`src/rtl/spi_master_ctrl.sv`:
```
// spi_master_ctrl -- SPI mode-0 master that sends a 24-bit command header
// {status[3:0], addr[19:0]}, then writes or reads one word or a burst of
// 16-bit words.
//
// Parameters
//   CLK_DIV  : SCLK half-period in clk cycles (>= 1)
//   READ_GAP : clk cycles of idle SCLK inserted before every read word (>= 1)
//   CS_IDLE  : minimum clk cycles cs_n stays high between frames
//
// Ports
//   clk, reset            : single rising-edge clock, synchronous active-high reset
//   start                 : command request, sampled only while idle
//   cmd_status[3:0]       : bit2 write/read, bit1 burst/single, bit0 icn/rm, bit3 reserved
//   cmd_addr[19:0]        : target address
//   burst_len[7:0]        : burst word count minus one (burst commands only)
//   wr_data/wr_valid      : write word offered by the host
//   wr_ready              : one-cycle pulse when the offered write word is taken
//   rd_data/rd_valid      : received read word and its one-cycle qualifier
//   busy, done, cmd_err   : frame in progress, frame-finished pulse, bad-command pulse
//   sclk, mosi, cs_n, miso: SPI bus (mode 0)
module spi_master_ctrl #(
    parameter int CLK_DIV  = 2,
    parameter int READ_GAP = 16,
    parameter int CS_IDLE  = 2
) (
    input  logic        clk,
    input  logic        reset,
    input  logic        start,
    input  logic [3:0]  cmd_status,
    input  logic [19:0] cmd_addr,
    input  logic [7:0]  burst_len,
    input  logic [15:0] wr_data,
    input  logic        wr_valid,
    output logic        wr_ready,
    output logic [15:0] rd_data,
    output logic        rd_valid,
    output logic        busy,
    output logic        done,
    output logic        cmd_err,
    output logic        sclk,
    output logic        mosi,
    output logic        cs_n,
    input  logic        miso
);

    typedef enum logic [2:0] {
        IDLE, CS_SETUP, HEADER, WR_WAIT, WR_SHIFT, RD_GAP, RD_SHIFT, CS_HOLD
    } state_t;

    localparam int CNT_W = 16;
    localparam logic [CNT_W-1:0] SETUP_LAST = CNT_W'(CLK_DIV - 1);
    localparam logic [CNT_W-1:0] HALF       = CNT_W'(CLK_DIV);          // first SCLK-high cycle
    localparam logic [CNT_W-1:0] BIT_LAST   = CNT_W'(2 * CLK_DIV - 1);  // last cycle of a bit
    localparam logic [CNT_W-1:0] GAP_LAST   = CNT_W'(READ_GAP - 1);
    localparam logic [CNT_W-1:0] HOLD_LAST  = CNT_W'(CLK_DIV + CS_IDLE - 1);

    state_t             state_q, state_d;
    logic [CNT_W-1:0]   cnt_q, cnt_d;        // clk cycles within the current bit or phase
    logic [4:0]         bit_q, bit_d;        // bit index within header or word
    logic [8:0]         words_q, words_d;    // words left; 9 bits so 256 does not wrap
    logic [23:0]        shift_q, shift_d;    // outgoing bits, MSB is on mosi
    logic [15:0]        rx_q, rx_d;
    logic               is_write_q, is_write_d;
    logic [15:0]        rd_data_q, rd_data_d;
    logic               rd_valid_q, rd_valid_d;
    logic               done_q, done_d;
    logic               cmd_err_q, cmd_err_d;

    logic bit_end;
    logic at_rise;
    logic shifting;

    assign bit_end  = (cnt_q == BIT_LAST);
    assign at_rise  = (cnt_q == HALF);
    assign shifting = (state_q == HEADER) || (state_q == WR_SHIFT) || (state_q == RD_SHIFT);

    // State register. Reset returns to IDLE on the next edge, which raises
    // cs_n immediately and drops any pending done/rd_valid of an aborted frame.
    // NOTE: sequential state uses non-blocking assignments only.
    always_ff @(posedge clk) begin
        if (reset) begin
            state_q    <= IDLE;
            cnt_q      <= '0;
            bit_q      <= '0;
            words_q    <= '0;
            shift_q    <= '0;
            rx_q       <= '0;
            is_write_q <= 1'b0;
            rd_data_q  <= '0;
            rd_valid_q <= 1'b0;
            done_q     <= 1'b0;
            cmd_err_q  <= 1'b0;
        end else begin
            state_q    <= state_d;
            cnt_q      <= cnt_d;
            bit_q      <= bit_d;
            words_q    <= words_d;
            shift_q    <= shift_d;
            rx_q       <= rx_d;
            is_write_q <= is_write_d;
            rd_data_q  <= rd_data_d;
            rd_valid_q <= rd_valid_d;
            done_q     <= done_d;
            cmd_err_q  <= cmd_err_d;
        end
    end

    // Next-state and datapath logic.
    always_comb begin
        // NOTE: every _d is defaulted first so no path can infer a latch.
        state_d    = state_q;
        cnt_d      = cnt_q;
        bit_d      = bit_q;
        words_d    = words_q;
        shift_d    = shift_q;
        rx_d       = rx_q;
        is_write_d = is_write_q;
        rd_data_d  = rd_data_q;
        rd_valid_d = 1'b0;
        done_d     = 1'b0;
        cmd_err_d  = 1'b0;

        // One bit = CLK_DIV cycles low then CLK_DIV cycles high.
        if (shifting) begin
            cnt_d = bit_end ? '0 : cnt_q + 16'd1;
        end

        unique case (state_q)
            IDLE: begin
                cnt_d = '0;
                bit_d = '0;
                if (start) begin
                    if (cmd_status[3]) begin
                        cmd_err_d = 1'b1;
                    end else begin
                        state_d    = CS_SETUP;
                        shift_d    = {cmd_status, cmd_addr};
                        is_write_d = cmd_status[2];
                        words_d    = cmd_status[1] ? {1'b0, burst_len} + 9'd1 : 9'd1;
                    end
                end
            end
            CS_SETUP: begin
                if (cnt_q == SETUP_LAST) begin
                    cnt_d   = '0;
                    state_d = HEADER;
                end else begin
                    cnt_d = cnt_q + 16'd1;
                end
            end
            HEADER: begin
                if (bit_end) begin
                    shift_d = {shift_q[22:0], 1'b0};
                    bit_d   = bit_q + 5'd1;
                    if (bit_q == 5'd23) begin
                        bit_d   = '0;
                        state_d = is_write_q ? WR_WAIT : RD_GAP;
                    end
                end
            end
            WR_WAIT: begin
                cnt_d = '0;
                if (wr_valid) begin
                    shift_d = {wr_data, 8'h00};
                    bit_d   = '0;
                    state_d = WR_SHIFT;
                end
            end
            WR_SHIFT: begin
                if (bit_end) begin
                    shift_d = {shift_q[22:0], 1'b0};
                    bit_d   = bit_q + 5'd1;
                    if (bit_q == 5'd15) begin
                        bit_d   = '0;
                        words_d = words_q - 9'd1;
                        state_d = (words_q == 9'd1) ? CS_HOLD : WR_WAIT;
                    end
                end
            end
            RD_GAP: begin
                if (cnt_q == GAP_LAST) begin
                    cnt_d   = '0;
                    bit_d   = '0;
                    state_d = RD_SHIFT;
                end else begin
                    cnt_d = cnt_q + 16'd1;
                end
            end
            RD_SHIFT: begin
                // miso is taken on the cycle SCLK first goes high; the word is
                // published the cycle after its 16th rising edge.
                if (at_rise) begin
                    rx_d = {rx_q[14:0], miso};
                    if (bit_q == 5'd15) begin
                        rd_data_d  = {rx_q[14:0], miso};
                        rd_valid_d = 1'b1;
                    end
                end
                if (bit_end) begin
                    bit_d = bit_q + 5'd1;
                    if (bit_q == 5'd15) begin
                        bit_d   = '0;
                        words_d = words_q - 9'd1;
                        state_d = (words_q == 9'd1) ? CS_HOLD : RD_GAP;
                    end
                end
            end
            CS_HOLD: begin
                // First CLK_DIV cycles keep cs_n low, then CS_IDLE cycles high.
                if (cnt_q == HOLD_LAST) begin
                    cnt_d   = '0;
                    done_d  = 1'b1;
                    state_d = IDLE;
                end else begin
                    cnt_d = cnt_q + 16'd1;
                end
            end
            default: state_d = IDLE;
        endcase
    end

    // Output decode.
    always_comb begin
        sclk     = shifting && (cnt_q >= HALF);
        mosi     = ((state_q == CS_SETUP) || (state_q == HEADER) || (state_q == WR_SHIFT))
                   ? shift_q[23] : 1'b0;
        cs_n     = (state_q == IDLE) || ((state_q == CS_HOLD) && (cnt_q >= HALF));
        busy     = (state_q != IDLE);
        wr_ready = (state_q == WR_WAIT) && wr_valid;
        rd_data  = rd_data_q;
        rd_valid = rd_valid_q;
        done     = done_q;
        cmd_err  = cmd_err_q;
    end

endmodule
```
`config.mk`:
```
export PLATFORM = ihp-sg13g2
export DESIGN_NAME = spi_master_ctrl
export DESIGN_NICKNAME = d
export VERILOG_FILES = /design/src/rtl/spi_master_ctrl.sv
export SDC_FILE = /design/constraint.sdc
export NUM_CORES = 1
export LEC_CHECK = 0
export BUFFER_PORTS_ARGS = -buffer_cell sg13g2_buf_2
export CORE_MARGIN = 20
export CORE_UTILIZATION = 50
export DETAILED_ROUTE_END_ITERATION = 16
export HOLD_SLACK_MARGIN = 0.06
export PLACE_DENSITY = 0.75
export SLEW_MARGIN = 15
export SYNTH_ARGS = -nofsm -noshare
export SYNTH_HDL_FRONTEND = slang
export SYNTH_SLANG_ARGS = --single-unit
```
`constraint.sdc`:
```
create_clock -name clk -period 1.5 [get_ports clk]
set_input_delay 0.15 -clock clk [delete_from_list [all_inputs] [get_ports clk]]
set_output_delay 0.15 -clock clk [all_outputs]
set_load 0.05 [all_outputs]
```
== After elaboration in Yosys (flattened, before gate mapping) ==
Cells that the tools add are included.

* $add $sub $neg: 4
* Bitwise operators: 6
* $lt $le $gt $ge: 1
* Reductions and logical operators: 27
* Equal/unequal tests: 29
* Muxes and demuxes: 43

{| class="wikitable"
|+ Operators by type and width
! operator !! number
|-
| 24-bit two-way mux || 4
|-
| 24-bit one-hot mux with 3 select lines || 1
|-
| 16-bit two-way mux || 4
|-
| 16-bit one-hot mux with 4 select lines || 1
|-
| 9-bit two-way mux || 5
|-
| 3-bit two-way mux || 14
|-
| 16-bit by 2-bit equality test with 1-bit output (second input constant) || 2
|-
| 5-bit two-way mux || 6
|-
| 5-bit one-hot mux with 5 select lines || 1
|-
| 3-bit one-hot mux with 8 select lines || 1
|-
| 2-bit inequality test (second input constant) || 11
|-
| 9-bit one-hot mux with 2 select lines || 1
|-
| 16-bit by 1-bit adder with 16-bit output (second input constant) || 1
|-
| 16-bit by 1-bit equality test with 1-bit output (second input constant) || 1
|-
| 16-bit by 4-bit equality test with 1-bit output (second input constant) || 1
|-
| 16-bit by 2-bit greater-or-equal comparator with 1-bit output (second input constant) || 1
|-
| 5-bit AND reduction || 3
|-
| 3-bit equality test (second input constant) || 4
|-
| 12-bit AND reduction || 1
|-
| 5-bit nonzero test || 2
|-
| 8-bit by 1-bit adder with 9-bit output (second input constant) || 1
|-
| 9-bit by 1-bit equality test with 1-bit output (second input constant) || 1
|-
| 9-bit by 1-bit subtractor with 9-bit output (second input constant) || 1
|-
| 2-bit by 1-bit inequality test with 1-bit output (second input constant) || 4
|-
| 17 further kinds || 38
|}

* Output and inout port bits: 24
* Bits in registers: 92
* Logic and storage cells: 121

== Logic depth before layout (Yosys ltp) ==
Gate-level depths: netlist of run 1.

* Depth after elaboration: 5
* Depth in mapped cells: 11
* Depth with buffers taken out: 6

== Worst setup path before layout of run 1 ==
OpenSTA, ideal clock, no wires.

* Kind: register to register
* Start point: reg cnt_q[4]
* End point: reg shift_q[15]
* Cell stages (with the launch flop): 12
* Path buffers: 5
* Library setup time: 0.134 ns
* Period minus slack after synthesis: 1.438 ns
* Path slack: 0.062 ns
* Data arrival time: 1.304 ns
* Cells stage by stage: dfrbpq_1 buf_4 nor4_2 nand4_1 buf_4 nand3b_1 a21o_1 buf_4 nand2b_1 buf_8 buf_8 a221oi_1

* Cells in the longest elaborated chain, start to end: 3

{| class="wikitable"
|+ Ends and longest elaborated chain
! what !! line !! RTL
|-
| start, declared || 58 || <nowiki>logic [CNT_W-1:0] cnt_q, cnt_d;</nowiki>
|-
| start signal, assigned || 95 || <nowiki>cnt_q <= cnt_d;</nowiki>
|-
| 16-bit by 2-bit equality test with 1-bit output || 73 || <nowiki>assign bit_end = (cnt_q == BIT_LAST);</nowiki>
|-
| 2-bit by 1-bit inequality test with 1-bit output (no line) || - ||
|-
| 5-bit AND reduction (no line) || - ||
|-
| end signal, assigned || 98 || <nowiki>shift_q <= shift_d;</nowiki>
|-
| end, declared || 61 || <nowiki>logic [23:0] shift_q, shift_d;</nowiki>
|}

No other way between the ends.
A chain may end at the register's enable or synchronous reset.

== Worst setup path after layout of run 1 ==
* Start point: reg cnt_q[14]
* End point: out cs_n

* Cells in the longest elaborated chain, start to end: 3

{| class="wikitable"
|+ Ends and longest elaborated chain
! what !! line !! RTL
|-
| 16-bit by 2-bit greater-or-equal comparator with 1-bit output || 227 || <nowiki>cs_n = (state_q == IDLE) || ((state_q == CS_HOLD) && (cnt_q >= HALF));</nowiki>
|-
| 1-bit logical AND || 227 ||
|-
| 1-bit logical OR || 227 ||
|-
| end, declared || 42 || <nowiki>output logic cs_n,</nowiki>
|}

No other way between the ends.

==> summary.md, run 1 <==
| Metric | Value |
|---|---|
| CTS tree | `built` |
| Gr usage total | `8.25%` |
| DR DRC count | `0` |
| Worst rel slew slack | `89.8%` |
| Reg2reg path depth | `11` |
| Total grt overflow | `0` |
| Failing checks | `fanout limit, setup timing` |
| Max-fanout violation count | `1` |
| Crit path cell chain | `nor4_2 > buf_2 > nand4_1 > buf_2 > buf_8 > nor2_2 > o21ai_1 > buf_4` |
| Fmax | `616 MHz` |
| Hold Crit Depth | `3` |
| P_leak | `442 nW` |
| Flops & latches, synth | `92` |
| Yosys warning count | `1` |
| # Taps | `0` |
| Status | `finished with violations` |
| Crit path launch type | `flop` |
| Vias/cell | `5.82` |
| Fin. max-slew vios | `0` |
| Slowest CP cell | `dfrbpq_2` |
| Worst reg2reg setup slack | `-0.12 ns` |
| Total chip power | `6.80 mW` |
| Avg WL per Cell | `22.9 um` |
| Core area | `0.0180 mm^2` |
| CTS HTree Levels | `4` |
| Combinational share of power | `24.3%` |
| Arrival @ worst endpoint | `1.47 ns` |
| WHS Endpoint | `shift_q[18]` |
| Max_cap viols | `0` |
| Clock sinks | `92` |
| Largest net degree at the start of global routing | `17` |
| Net Switching | `1.68 mW` |
| Worst path required time | `1.35 ns` |
| Syn Std Cell Area | `0.00926 mm^2` |
| Ant diodes | `0` |
| Starting DRT DRC Count | `236` |
| CP peak stage delay | `0.19 ns` |
| Sequential share of the synthesized area | `48.7%` |
| Insertion delay to the later sink of the worst-skew pair | `0.34 ns` |
| Total Routed Length | `19200 um` |
| Nets | `889` |
| Routed Antenna Nets | `0` |
| CP Class | `reg -> out` |
| Post-DP Area | `0.0107 mm^2` |
| Slew @ Worst Pin | `0.255 ns` |
| Die Ht | `176 um` |
| Sw frac | `24.8%` |
| Proportion of layout cells with a drive suffix above 1 | `24.5%` |
| Cell area after layout | `0.0121 mm^2` |
| Internal power | `5.12 mW` |
| Fill cells | `885` |
| Router iterations before antenna repair | `4` |
| Tmin final | `1.62 ns` |
| Kind of end point of the critical path | `output pin` |
| Bufs on Longest Clock Path | `2` |
| Worst Skew | `0.00358 ns` |
| First-pass GRT wire length | `29700 um` |
| P per Cell Area | `565 mW/mm^2` |
| FF-to-FF Start | `cnt_q[14]` |
| Io pins | `77` |
| Share of power burned in registers | `54.6%` |
| Dpl cells | `774` |
| HPWL Detailed | `14400 um` |
| Syn_area_per_cell | `16.0 um^2` |
| Worst path top cell family by delay | `buffers and inverters` |
| RSZ-0062 raised after global routing | `yes` |
| Highest ir drop seen on vdd | `8.63 mV` |
| Hold path start | `wr_data[10]` |
| Most used cell, CP | `buf_2` |
| Yosys cell types | `33` |
| Cells after synthesis | `580` |
| Hold Path Class | `in -> reg` |
| Reg-to-reg endpoint | `state_q[1]` |
| Root buf cell | `buf_4` |
| Worst path bufs/invs | `4` |
| Final worst setup slack | `-0.124 ns` |
| Die width | `176 um` |
| Core Rows | `35` |
| Final Hold Vio Count | `0` |
| Pre-CTS WS | `-0.0815 ns` |
| Ys flop type | `dfrbpq_1` |
| Growth of design area from synthesis to finish | `30.2%` |
| Clock network fraction of design power | `21.1%` |
| Antenna violations before repair | `0` |
| Initial core utilization | `51.5%` |
| Die area | `0.0310 mm^2` |
| Gp weighted congestion | `0.559` |
| Clk slew on worst S/H paths | `0.04 ns` |
| Vias in the first global route | `4772` |
| Non-filler cells, final | `838` |
| Critical path fanouts, max | `2` |
| Final setup violation count | `72` |
| CTS buffer count | `17` |
| Tcrit/Tclk final | `108%` |
| Via count | `4875` |
| Buffers on Ports | `76` |
-- cell families (layout without fill, tap and decap cells) --
logic type             count (synthesis)  count (layout)  synth area share, %
buffers and inverters                 65             232                 6.62
AO/OA/AOI/OAI                        140             140                 16.7
AND/OR/NAND/NOR                      261             261                 24.7
XOR/XNOR                              21              21                 3.29
flip-flops                            92              92                 48.7
other                                  1              92               0.0784
-- cell usage in the layout, fill, tap and decap left out, types with 9 or more instances in the layout --
master and n:
a22oi_1 16, inv_1 15, and2_1 21, nor2_1 61, dlygate4sd3_1 14, tiehi 92
xnor2_1 9, a21oi_2 16, a21oi_1 31, xor2_1 12, dfrbpq_1 91, nand2_1 73
nand4_1 13, nand3_1 9, buf_2 99, a221oi_1 41, nand2_2 28, buf_1 60
o21ai_1 30, buf_4 12, buf_8 31
-- sequential cells by signal, indices dropped and copies added (netlist names) --
name        cells
bit_q           5
cmd_err         1
cnt_q          16
done            1
is_write_q      1
rd_data        16
rd_valid        1
rx_q           15
shift_q        24
state_q         3
words_q         9
-- power by group through the flow --
stage	logic (mW)	registers [mW]	clock network, mW
2_1_floorplan	1.06	3.70	0
3_3_place_gp	1.38	3.74	0
3_5_place_dp	1.41	3.75	0
4_1_cts	1.51	3.71	1.46
5_1_grt	1.81	3.73	1.55
6_report	1.65	3.72	1.43
-- cells in the mapped netlist, types with 5 or more instances --
library cell / instances / area share, %
a21o_1: 6 / 0.82
nor4_1: 5 / 0.59
a221oi_1: 41 / 6.4
buf_1: 33 / 2.6
dfrbpq_1: 92 / 49
xnor2_1: 9 / 1.4
buf_4: 6 / 0.94
o21ai_1: 30 / 2.9
nand2_2: 21 / 2.5
and2_1: 23 / 2.3
nor2b_1: 7 / 0.69
inv_1: 12 / 0.71
nand4_1: 13 / 1.5
buf_2: 9 / 0.88
nand2b_1: 8 / 0.78
nor3_1: 11 / 1.1
a22oi_1: 16 / 1.9
nand3_1: 9 / 0.88
nor2_1: 63 / 4.9
xor2_1: 12 / 1.9
nand2_1: 80 / 6.3
a21oi_1: 47 / 4.6
-- final cells by class --
type / instances / area, um^2 / share of cell area, %
Timing Repair Buffer: 199 / 2080 / 17.2
Multi-Input combinational cell: 422 / 4320 / 35.8
Clock inverter: 4 / 21.8 / 0.181
Sequential cell: 92 / 4510 / 37.4
Clock buffer: 17 / 392 / 3.25
Inverter: 12 / 67.1 / 0.557
Tie cell: 92 / 668 / 5.54
-- timing repair --
action                     in CTS  in global routing
setup endpoints to repair      57                 79
setup buffers                  18                 11
hold endpoints to repair       11                  3
hold buffers                   11                  3
pin swaps                      14                 36
resized for setup              28                 68
-- how the worst max path moves through the flow --
stage / cells after the start / start / slack [ns] / endpoint
floorplan: 11 / cnt_q[4] / 0.06 / shift_q[15]
global placement: 9 / cnt_q[11] / -0.01 / rd_data[9]
detailed placement: 9 / cnt_q[11] / -0.08 / rd_data[14]
CTS: 8 / cnt_q[14] / -0.07 / cs_n
global route: 8 / cnt_q[14] / -0.24 / cs_n
finish: 8 / cnt_q[14] / -0.12 / cs_n
-- routing by layer --
| layer | share of wire (%) | vias up | track usage (%) | wire length, um |
|---|---|---|---|---|
| Metal1 | - | 2529 | - | - |
| Metal2 | 54 | 2162 | 21.8 | 10300 |
| Metal3 | 41 | 184 | 12.3 | 7920 |
| Metal4 | 5.3 | 0 | 0.0880 | 1010 |
| Metal5 | 0 | - | 0 | 0 |
-- stage by stage --
step | hold WS, ns | setup TNS [ns] | utilization (%)
floorplan | 0.249 | 0 | -
global placement | 0.281 | -0.0687 | 59.5
detailed placement | 0.287 | -0.972 | 59.5
CTS | 0.0627 | -0.140 | 64.3
global route | 0.0705 | -11.49 | 67.1
finish | 0.0893 | -4.66 | 67.1
-- tightest hold or removal path: cells and delay by family --
family          cells  cell delay [ns]
compound gates      2             0.18
buf+inv             1             0.06
No activity file was read; power rests on OpenSTA's default activity.
==> inputs of run 2 (changes only) <==
--- a/config.mk
+++ b/config.mk
@@ -6,7 +6,6 @@
 export NUM_CORES = 1
 export LEC_CHECK = 0
 export BUFFER_PORTS_ARGS = -buffer_cell sg13g2_buf_2
-export CORE_MARGIN = 20
 export CORE_UTILIZATION = 50
 export DETAILED_ROUTE_END_ITERATION = 16
 export HOLD_SLACK_MARGIN = 0.06
==> summary.md, run 2 (synthesis results as in run 1) <==
| Metric | Value |
|---|---|
| Die Ht | `171 um (-2.8%)` |
| Kind of end point of the critical path | `output pin` |
| Tmin final | `1.46 ns (-0.162 ns)` |
| Total grt overflow | `0 (unchanged)` |
| Clock sinks | `92 (unchanged)` |
| Nets | `877 (-1.3%)` |
| Largest net degree at the start of global routing | `17 (unchanged)` |
| Router iterations before antenna repair | `5 (+1)` |
| Die width | `171 um (-2.8%)` |
| P_leak | `454 nW (+2.7%)` |
| Io pins | `77 (unchanged)` |
| First-pass GRT wire length | `29300 um (-1.3%)` |
| P per Cell Area | `577 mW/mm^2 (+2.2%)` |
| Root buf cell | `buf_4` |
| Most frequent cells in the layout | `tiehi, dfrbpq_1, buf_2` |
| Initial core utilization | `51.7% (+0.18 points)` |
| Core Rows | `35 (unchanged)` |
| Buffers on Ports | `76 (unchanged)` |
| Worst Skew | `0.00264 ns (-0.000940 ns)` |
| Via count | `4742 (-2.7%)` |
| RSZ-0062 raised after global routing | `yes` |
| CTS tree | `built` |
| CP Class | `reg -> out` |
| Fin. max-slew vios | `0 (unchanged)` |
| Crit path launch type | `flop` |
| Worst path required time | `1.35 ns (about the same)` |
| Ant diodes | `0 (unchanged)` |
| HPWL Detailed | `13900 um (-3.5%)` |
| Final Hold Vio Count | `0 (unchanged)` |
| Fin Hold WS | `0.0790 ns (-0.0103 ns)` |
| Util after Layout | `65.3% (-1.8 points)` |
| Vias in the first global route | `4875 (+2.2%)` |
| Starting DRT DRC Count | `282 (+19%)` |
| Bufs on Longest Clock Path | `2 (unchanged)` |
| Max_cap viols | `0 (unchanged)` |
| Highest ir drop seen on vdd | `10.8 mV (+26%)` |
| Fmax | `684 MHz (+11%)` |
| Fill cells | `905 (+2.3%)` |
| Vias/cell | `5.74 (-1.3%)` |
| Proportion of layout cells with a drive suffix above 1 | `20.1% (-4.4 points)` |
| Total chip power | `6.74 mW (-0.88%)` |
| Avg WL per Cell | `21.7 um (-5.2%)` |
| Antenna violations before repair | `0 (unchanged)` |
| Worst rel slew slack | `90.1% (+0.23 points)` |
| Failing checks | `fanout limit` |
| Core area | `0.0179 mm^2 (-0.35%)` |
| Pre-CTS WS | `-0.123 ns (-0.0419 ns)` |
| Insertion delay to the later sink of the worst-skew pair | `0.34 ns (about the same)` |
| Top reg by flops | `shift_q` |
| Worst path top cell family by delay | `simple AND/OR/NAND/NOR gates` |
| CP peak stage delay | `0.20 ns (about the same)` |
| Gp weighted congestion | `0.515 (-7.9%)` |
| Crit path cell chain | `nor4_2 > nand4_1 > buf_2 > nor2_2 > o21ai_1 > buf_4` |
| CTS HTree Levels | `4 (unchanged)` |
| Slew @ Worst Pin | `0.249 ns (-0.00570 ns)` |
| DR DRC count | `0 (unchanged)` |
| Worst path bufs/invs | `2 (-2)` |
| Final setup violation count | `0 (-100%)` |
| Most common cell after layout, fill and taps aside | `tiehi` |
| Die area | `0.0293 mm^2 (-5.6%)` |
| CTS buffer count | `17 (unchanged)` |
| Setup TNS after final layout | `0 ns (+4.66 ns)` |
| Slowest CP cell | `nor4_2` |
| Hold Path Class | `in -> reg` |
| Growth of design area from synthesis to finish | `26.3%` |
| Final worst setup slack | `0.0382 ns (+0.162 ns)` |
| Status | `finished with violations` |
| Routed Antenna Nets | `0 (unchanged)` |
| Clk slew on worst S/H paths | `0.04 ns (about the same)` |
| Gr usage total | `8.49% (+0.24 points)` |
| # Taps | `0 (unchanged)` |
| Critical path fanouts, max | `6 (+4)` |
| Total Routed Length | `17900 um (-6.6%)` |
| Number of flip-flops in the largest register | `24 (unchanged)` |
| Max-fanout violation count | `1 (unchanged)` |
| Arrival @ worst endpoint | `1.31 ns (-0.16 ns)` |
| Tcrit/Tclk final | `97.5% (-11 points)` |
[run 2: cell count changes in the layout (fill, tap and decap cells not counted), sizes merged]
cell / delta
buf: -9
dlygate4sd3: -3
[run 2: path summary, 6_finish.rpt]
| kind | startpoint | to | slack (ns) | depth (start not counted) |
|---|---|---|---|---|
| max | cnt_q[5] | cs_n | 0.04 | 6 |
| min | cmd_addr[4] | shift_q[4] | 0.08 | 3 |
| max reg2reg | cnt_q[5] | bit_q[2] | 0.07 | 9 |
| min reg2reg | rd_data[1] | rd_data[1] | 0.29 | 2 |
[run 2: repair_timing]
action,in CTS,in global routing
cloned,0,0
pin swaps,6,15
hold endpoints to repair,11,0
gates resized for setup,15,34
endpoints found under the setup margin,56,69
hold buffers,11,0
setup buffers,4,10
[run 2: area by class of cell]
| cell class | count | area (um^2) | share of cell area [%] |
|---|---|---|---|
| tie cells | 92 | 668 | 5.71 |
| flip-flops and latches | 92 | 4510 | 38.6 |
| multi-input cells | 422 | 4210 | 36.0 |
| repair buffers | 187 | 1820 | 15.6 |
| clock inverters | 4 | 21.8 | 0.186 |
| clock buffers | 17 | 392 | 3.35 |
| inverters | 12 | 67.1 | 0.574 |
[run 2: metrics by stage]
stage | instance area [um^2] | std cells
after floorplan | 9920 | 671
after detailed placement | 10700 | 780
after global routing | 11700 | 826
after global placement | 10700 | 780
after CTS | 11400 | 816
final | 11700 | 826
[run 2: power breakdown]
group,switching (mW),internal [mW],total [mW]
registers,0.124,3.61,3.73
clock network,0.610,0.813,1.42
logic,0.924,0.665,1.59
[run 2: layer usage]
metal | wire (um) | up-vias | global-route usage, %
Metal1 | - | 2505 | -
Metal5 | 0 | - | 0
Metal4 | 659 | 0 | 0.420
Metal3 | 7720 | 124 | 12.9
Metal2 | 9560 | 2113 | 21.6
[run 2: tightest hold or removal path: stages]
cell	delay, ns
buf_2	0.06
a22oi_1	0.08
a221oi_1	0.09
==> inputs of run 3 (changes only) <==
--- a/config.mk
+++ b/config.mk
@@ -6,10 +6,11 @@
 export NUM_CORES = 1
 export LEC_CHECK = 0
 export BUFFER_PORTS_ARGS = -buffer_cell sg13g2_buf_2
+export CORE_ASPECT_RATIO = 0.7
 export CORE_UTILIZATION = 50
 export DETAILED_ROUTE_END_ITERATION = 16
 export HOLD_SLACK_MARGIN = 0.06
-export PLACE_DENSITY = 0.75
+export PLACE_DENSITY = 0.72
 export SLEW_MARGIN = 15
 export SYNTH_ARGS = -nofsm -noshare
 export SYNTH_HDL_FRONTEND = slang
==> constraint.sdc (replaced) <==
create_clock -name clk -period 1.79 [get_ports clk]
set_input_delay 0.358 -clock clk [delete_from_list [all_inputs] [get_ports clk]]
set_output_delay 0.358 -clock clk [all_outputs]
set_load 0.05 [all_outputs]
==> summary.md, run 3 (synthesis results as in run 1) <==
| Metric | Value |
|---|---|
| Core area | `0.0178 mm^2 (-0.69%)` |
| Tcrit/Tclk final | `94.6%` |
| Vias in the first global route | `4823 (-1.1%)` |
| Most frequent cells in the layout | `dfrbpq_1, tiehi, buf_2` |
| Ant diodes | `0 (unchanged)` |
| Critical path fanouts, max | `8 (+2)` |
| Hold Path Class | `in -> reg` |
| Metal4 Routed Length | `523 um (-21%)` |
| Max_cap viols | `0 (unchanged)` |
| Worst path bufs/invs | `2 (unchanged)` |
| Initial core utilization | `52.1% (+0.36 points)` |
| Util after Layout | `63.8% (-1.5 points)` |
| Status | `finished with violations` |
| FF-to-FF Start | `cnt_q[10]` |
| Pre-CTS WS | `0.0344 ns (+0.158 ns)` |
| CTS HTree Levels | `4 (unchanged)` |
| Clock sinks | `92 (unchanged)` |
| First-pass GRT wire length | `29000 um (-0.84%)` |
| Total grt overflow | `0 (unchanged)` |
| Gp weighted congestion | `0.540 (+4.9%)` |
| Starting DRT DRC Count | `232 (-18%)` |
| Final worst setup slack | `0.0971 ns (+0.0589 ns)` |
| Failing checks | `fanout limit` |
| Post-DP Area | `0.0105 mm^2 (-2.3%)` |
| Arrival @ worst endpoint | `1.33 ns (+0.02 ns)` |
| Via count | `4572 (-3.6%)` |
| Buffers on Ports | `76 (unchanged)` |
| Worst Skew | `0.0118 ns (+0.00913 ns)` |
| Gr usage total | `8.37% (-0.12 points)` |
| Root buf cell | `buf_8` |
| Number of flip-flops in the largest register | `24 (unchanged)` |
| Clk slew on worst S/H paths | `0.03 ns (about the same)` |
| Crit path cell chain | `nor4_2 > nand4_1 > buf_4 > nor2_1 > o21ai_1 > buf_2` |
| Metal2 Routed Length | `8840 um (-7.5%)` |
| Highest ir drop seen on vdd | `5.52 mV (-49%)` |
| Slew @ Worst Pin | `0.263 ns (+0.0143 ns)` |
| Fin. max-slew vios | `0 (unchanged)` |
| Routed wl Metal3 | `8480 um (+9.8%)` |
| CTS tree | `built` |
| CTS buffer count | `17 (unchanged)` |
| Routed Antenna Nets | `0 (unchanged)` |
| Bufs on Longest Clock Path | `2 (unchanged)` |
| Top reg by flops | `shift_q` |
| # Taps | `0 (unchanged)` |
| Dpl cells | `751 (-3.7%)` |
| CP peak stage delay | `0.22 ns (+0.02 ns)` |
| Hold path start | `cmd_addr[0]` |
| P_leak | `462 nW (+1.8%)` |
| Die width | `198 um (+16%)` |
| Non-filler cells, final | `779 (-5.7%)` |
| Core Rows | `29 (-17%)` |
| CP Class | `reg -> out` |
| Die area | `0.0294 mm^2 (+0.52%)` |
| Crit path launch type | `flop` |
| Final setup violation count | `0 (unchanged)` |
| P per Cell Area | `553 mW/mm^2 (-4.2%)` |
| Antenna violations before repair | `0 (unchanged)` |
| Growth of design area from synthesis to finish | `22.6%` |
| Total Routed Length | `17900 um (-0.42%)` |
| Kind of end point of the critical path | `output pin` |
| Worst path top cell family by delay | `simple AND/OR/NAND/NOR gates` |
| Proportion of layout cells with a drive suffix above 1 | `16.4% (-3.7 points)` |
| Vias/cell | `5.87 (+2.2%)` |
| HPWL Detailed | `14000 um (+1.0%)` |
| DR DRC count | `0 (unchanged)` |
| Crit path from | `cnt_q[10]` |
| Worst rel slew slack | `89.5% (-0.57 points)` |
| Cell area after layout | `0.0113 mm^2 (-2.9%)` |
| Avg WL per Cell | `22.9 um (+5.6%)` |
| Tmin final | `1.69 ns` |
| Fmax | `591 MHz` |
| Max-fanout violation count | `1 (unchanged)` |
| Insertion delay to the later sink of the worst-skew pair | `0.30 ns (-0.04 ns)` |
| # hold bufs at CTS | `0 (-11)` |
| Slowest CP cell | `dfrbpq_1` |
| Router iterations before antenna repair | `4 (-1)` |
| Final Hold Vio Count | `0 (unchanged)` |
| Worst path required time | `1.43 ns (+0.08 ns)` |
| Io pins | `77 (unchanged)` |
| Nets | `830 (-5.4%)` |
| Largest net degree at the start of global routing | `17 (unchanged)` |
| Die Ht | `149 um (-13%)` |
-- run 3: changes by cell type in the layout (fill, tap and decap cells not counted), moves of 3 or more --
| cell | before | now |
|---|---|---|
| buf_8 | 24 | 2 |
| dlygate4sd3_1 | 11 | 0 |
| buf_16 | 0 | 16 |
| nor2_1 | 60 | 63 |
| buf_4 | 11 | 1 |
| buf_2 | 88 | 83 |
| buf_1 | 70 | 55 |
| nor2_2 | 3 | 0 |
-- run 3: worst paths after layout --
check	end	slack [ns]	depth (start not counted)
min	shift_q[0]	0.24	3
max reg2reg	shift_q[20]	0.14	9
min reg2reg	rd_data[3]	0.29	2
max	cs_n	0.1	6
-- run 3: per-layer routing --
| metal | part of all wire (%) | global-route usage [%] |
|---|---|---|
| Metal3 | 47 | 14.5 |
| Metal5 | 0.12 | 0 |
| Metal4 | 2.9 | 0 |
| Metal2 | 49 | 19.5 |
-- run 3: area by class of cell --
class                           instances  area, um^2
Clock inverter                          4        21.8
Multi-Input combinational cell        422        4150
Fill cell                             924        6440
Tie cell                               92         668
Timing Repair Buffer                  140        1190
Clock buffer                           17         749
Sequential cell                        92        4510
Inverter                               12        65.3
-- run 3: stage by stage --
step                setup TNS [ns]  power [mW]  hold slack, ns
floorplan                        0        3.99           0.273
global placement                 0        4.26           0.283
detailed placement               0        4.29           0.288
CTS                              0        6.28           0.227
global route               -0.0342        6.55           0.249
finish                           0        6.27           0.237
-- run 3: power by group --
part	internal (mW)	switching, mW
registers	3.03	0.0969
clock network	1.34	0.619
logic	0.435	0.750
-- run 3: worst reg2reg max path, stage delays in order, from the launching register on --
cell      delay (ns)
dfrbpq_1        0.22
nor4_2          0.20
and2_1          0.16
nand4_1         0.14
buf_2           0.12
o21ai_1         0.13
buf_2           0.16
buf_1           0.18
nor2_1          0.07
a221oi_1        0.14
-- run 3: what timing repair did --
item	4_1_cts	5_1_grt
gates cloned	0	0
setup buffers	1	6
pin swaps	1	4
setup endpoints to repair	3	24
gates resized for setup	2	3
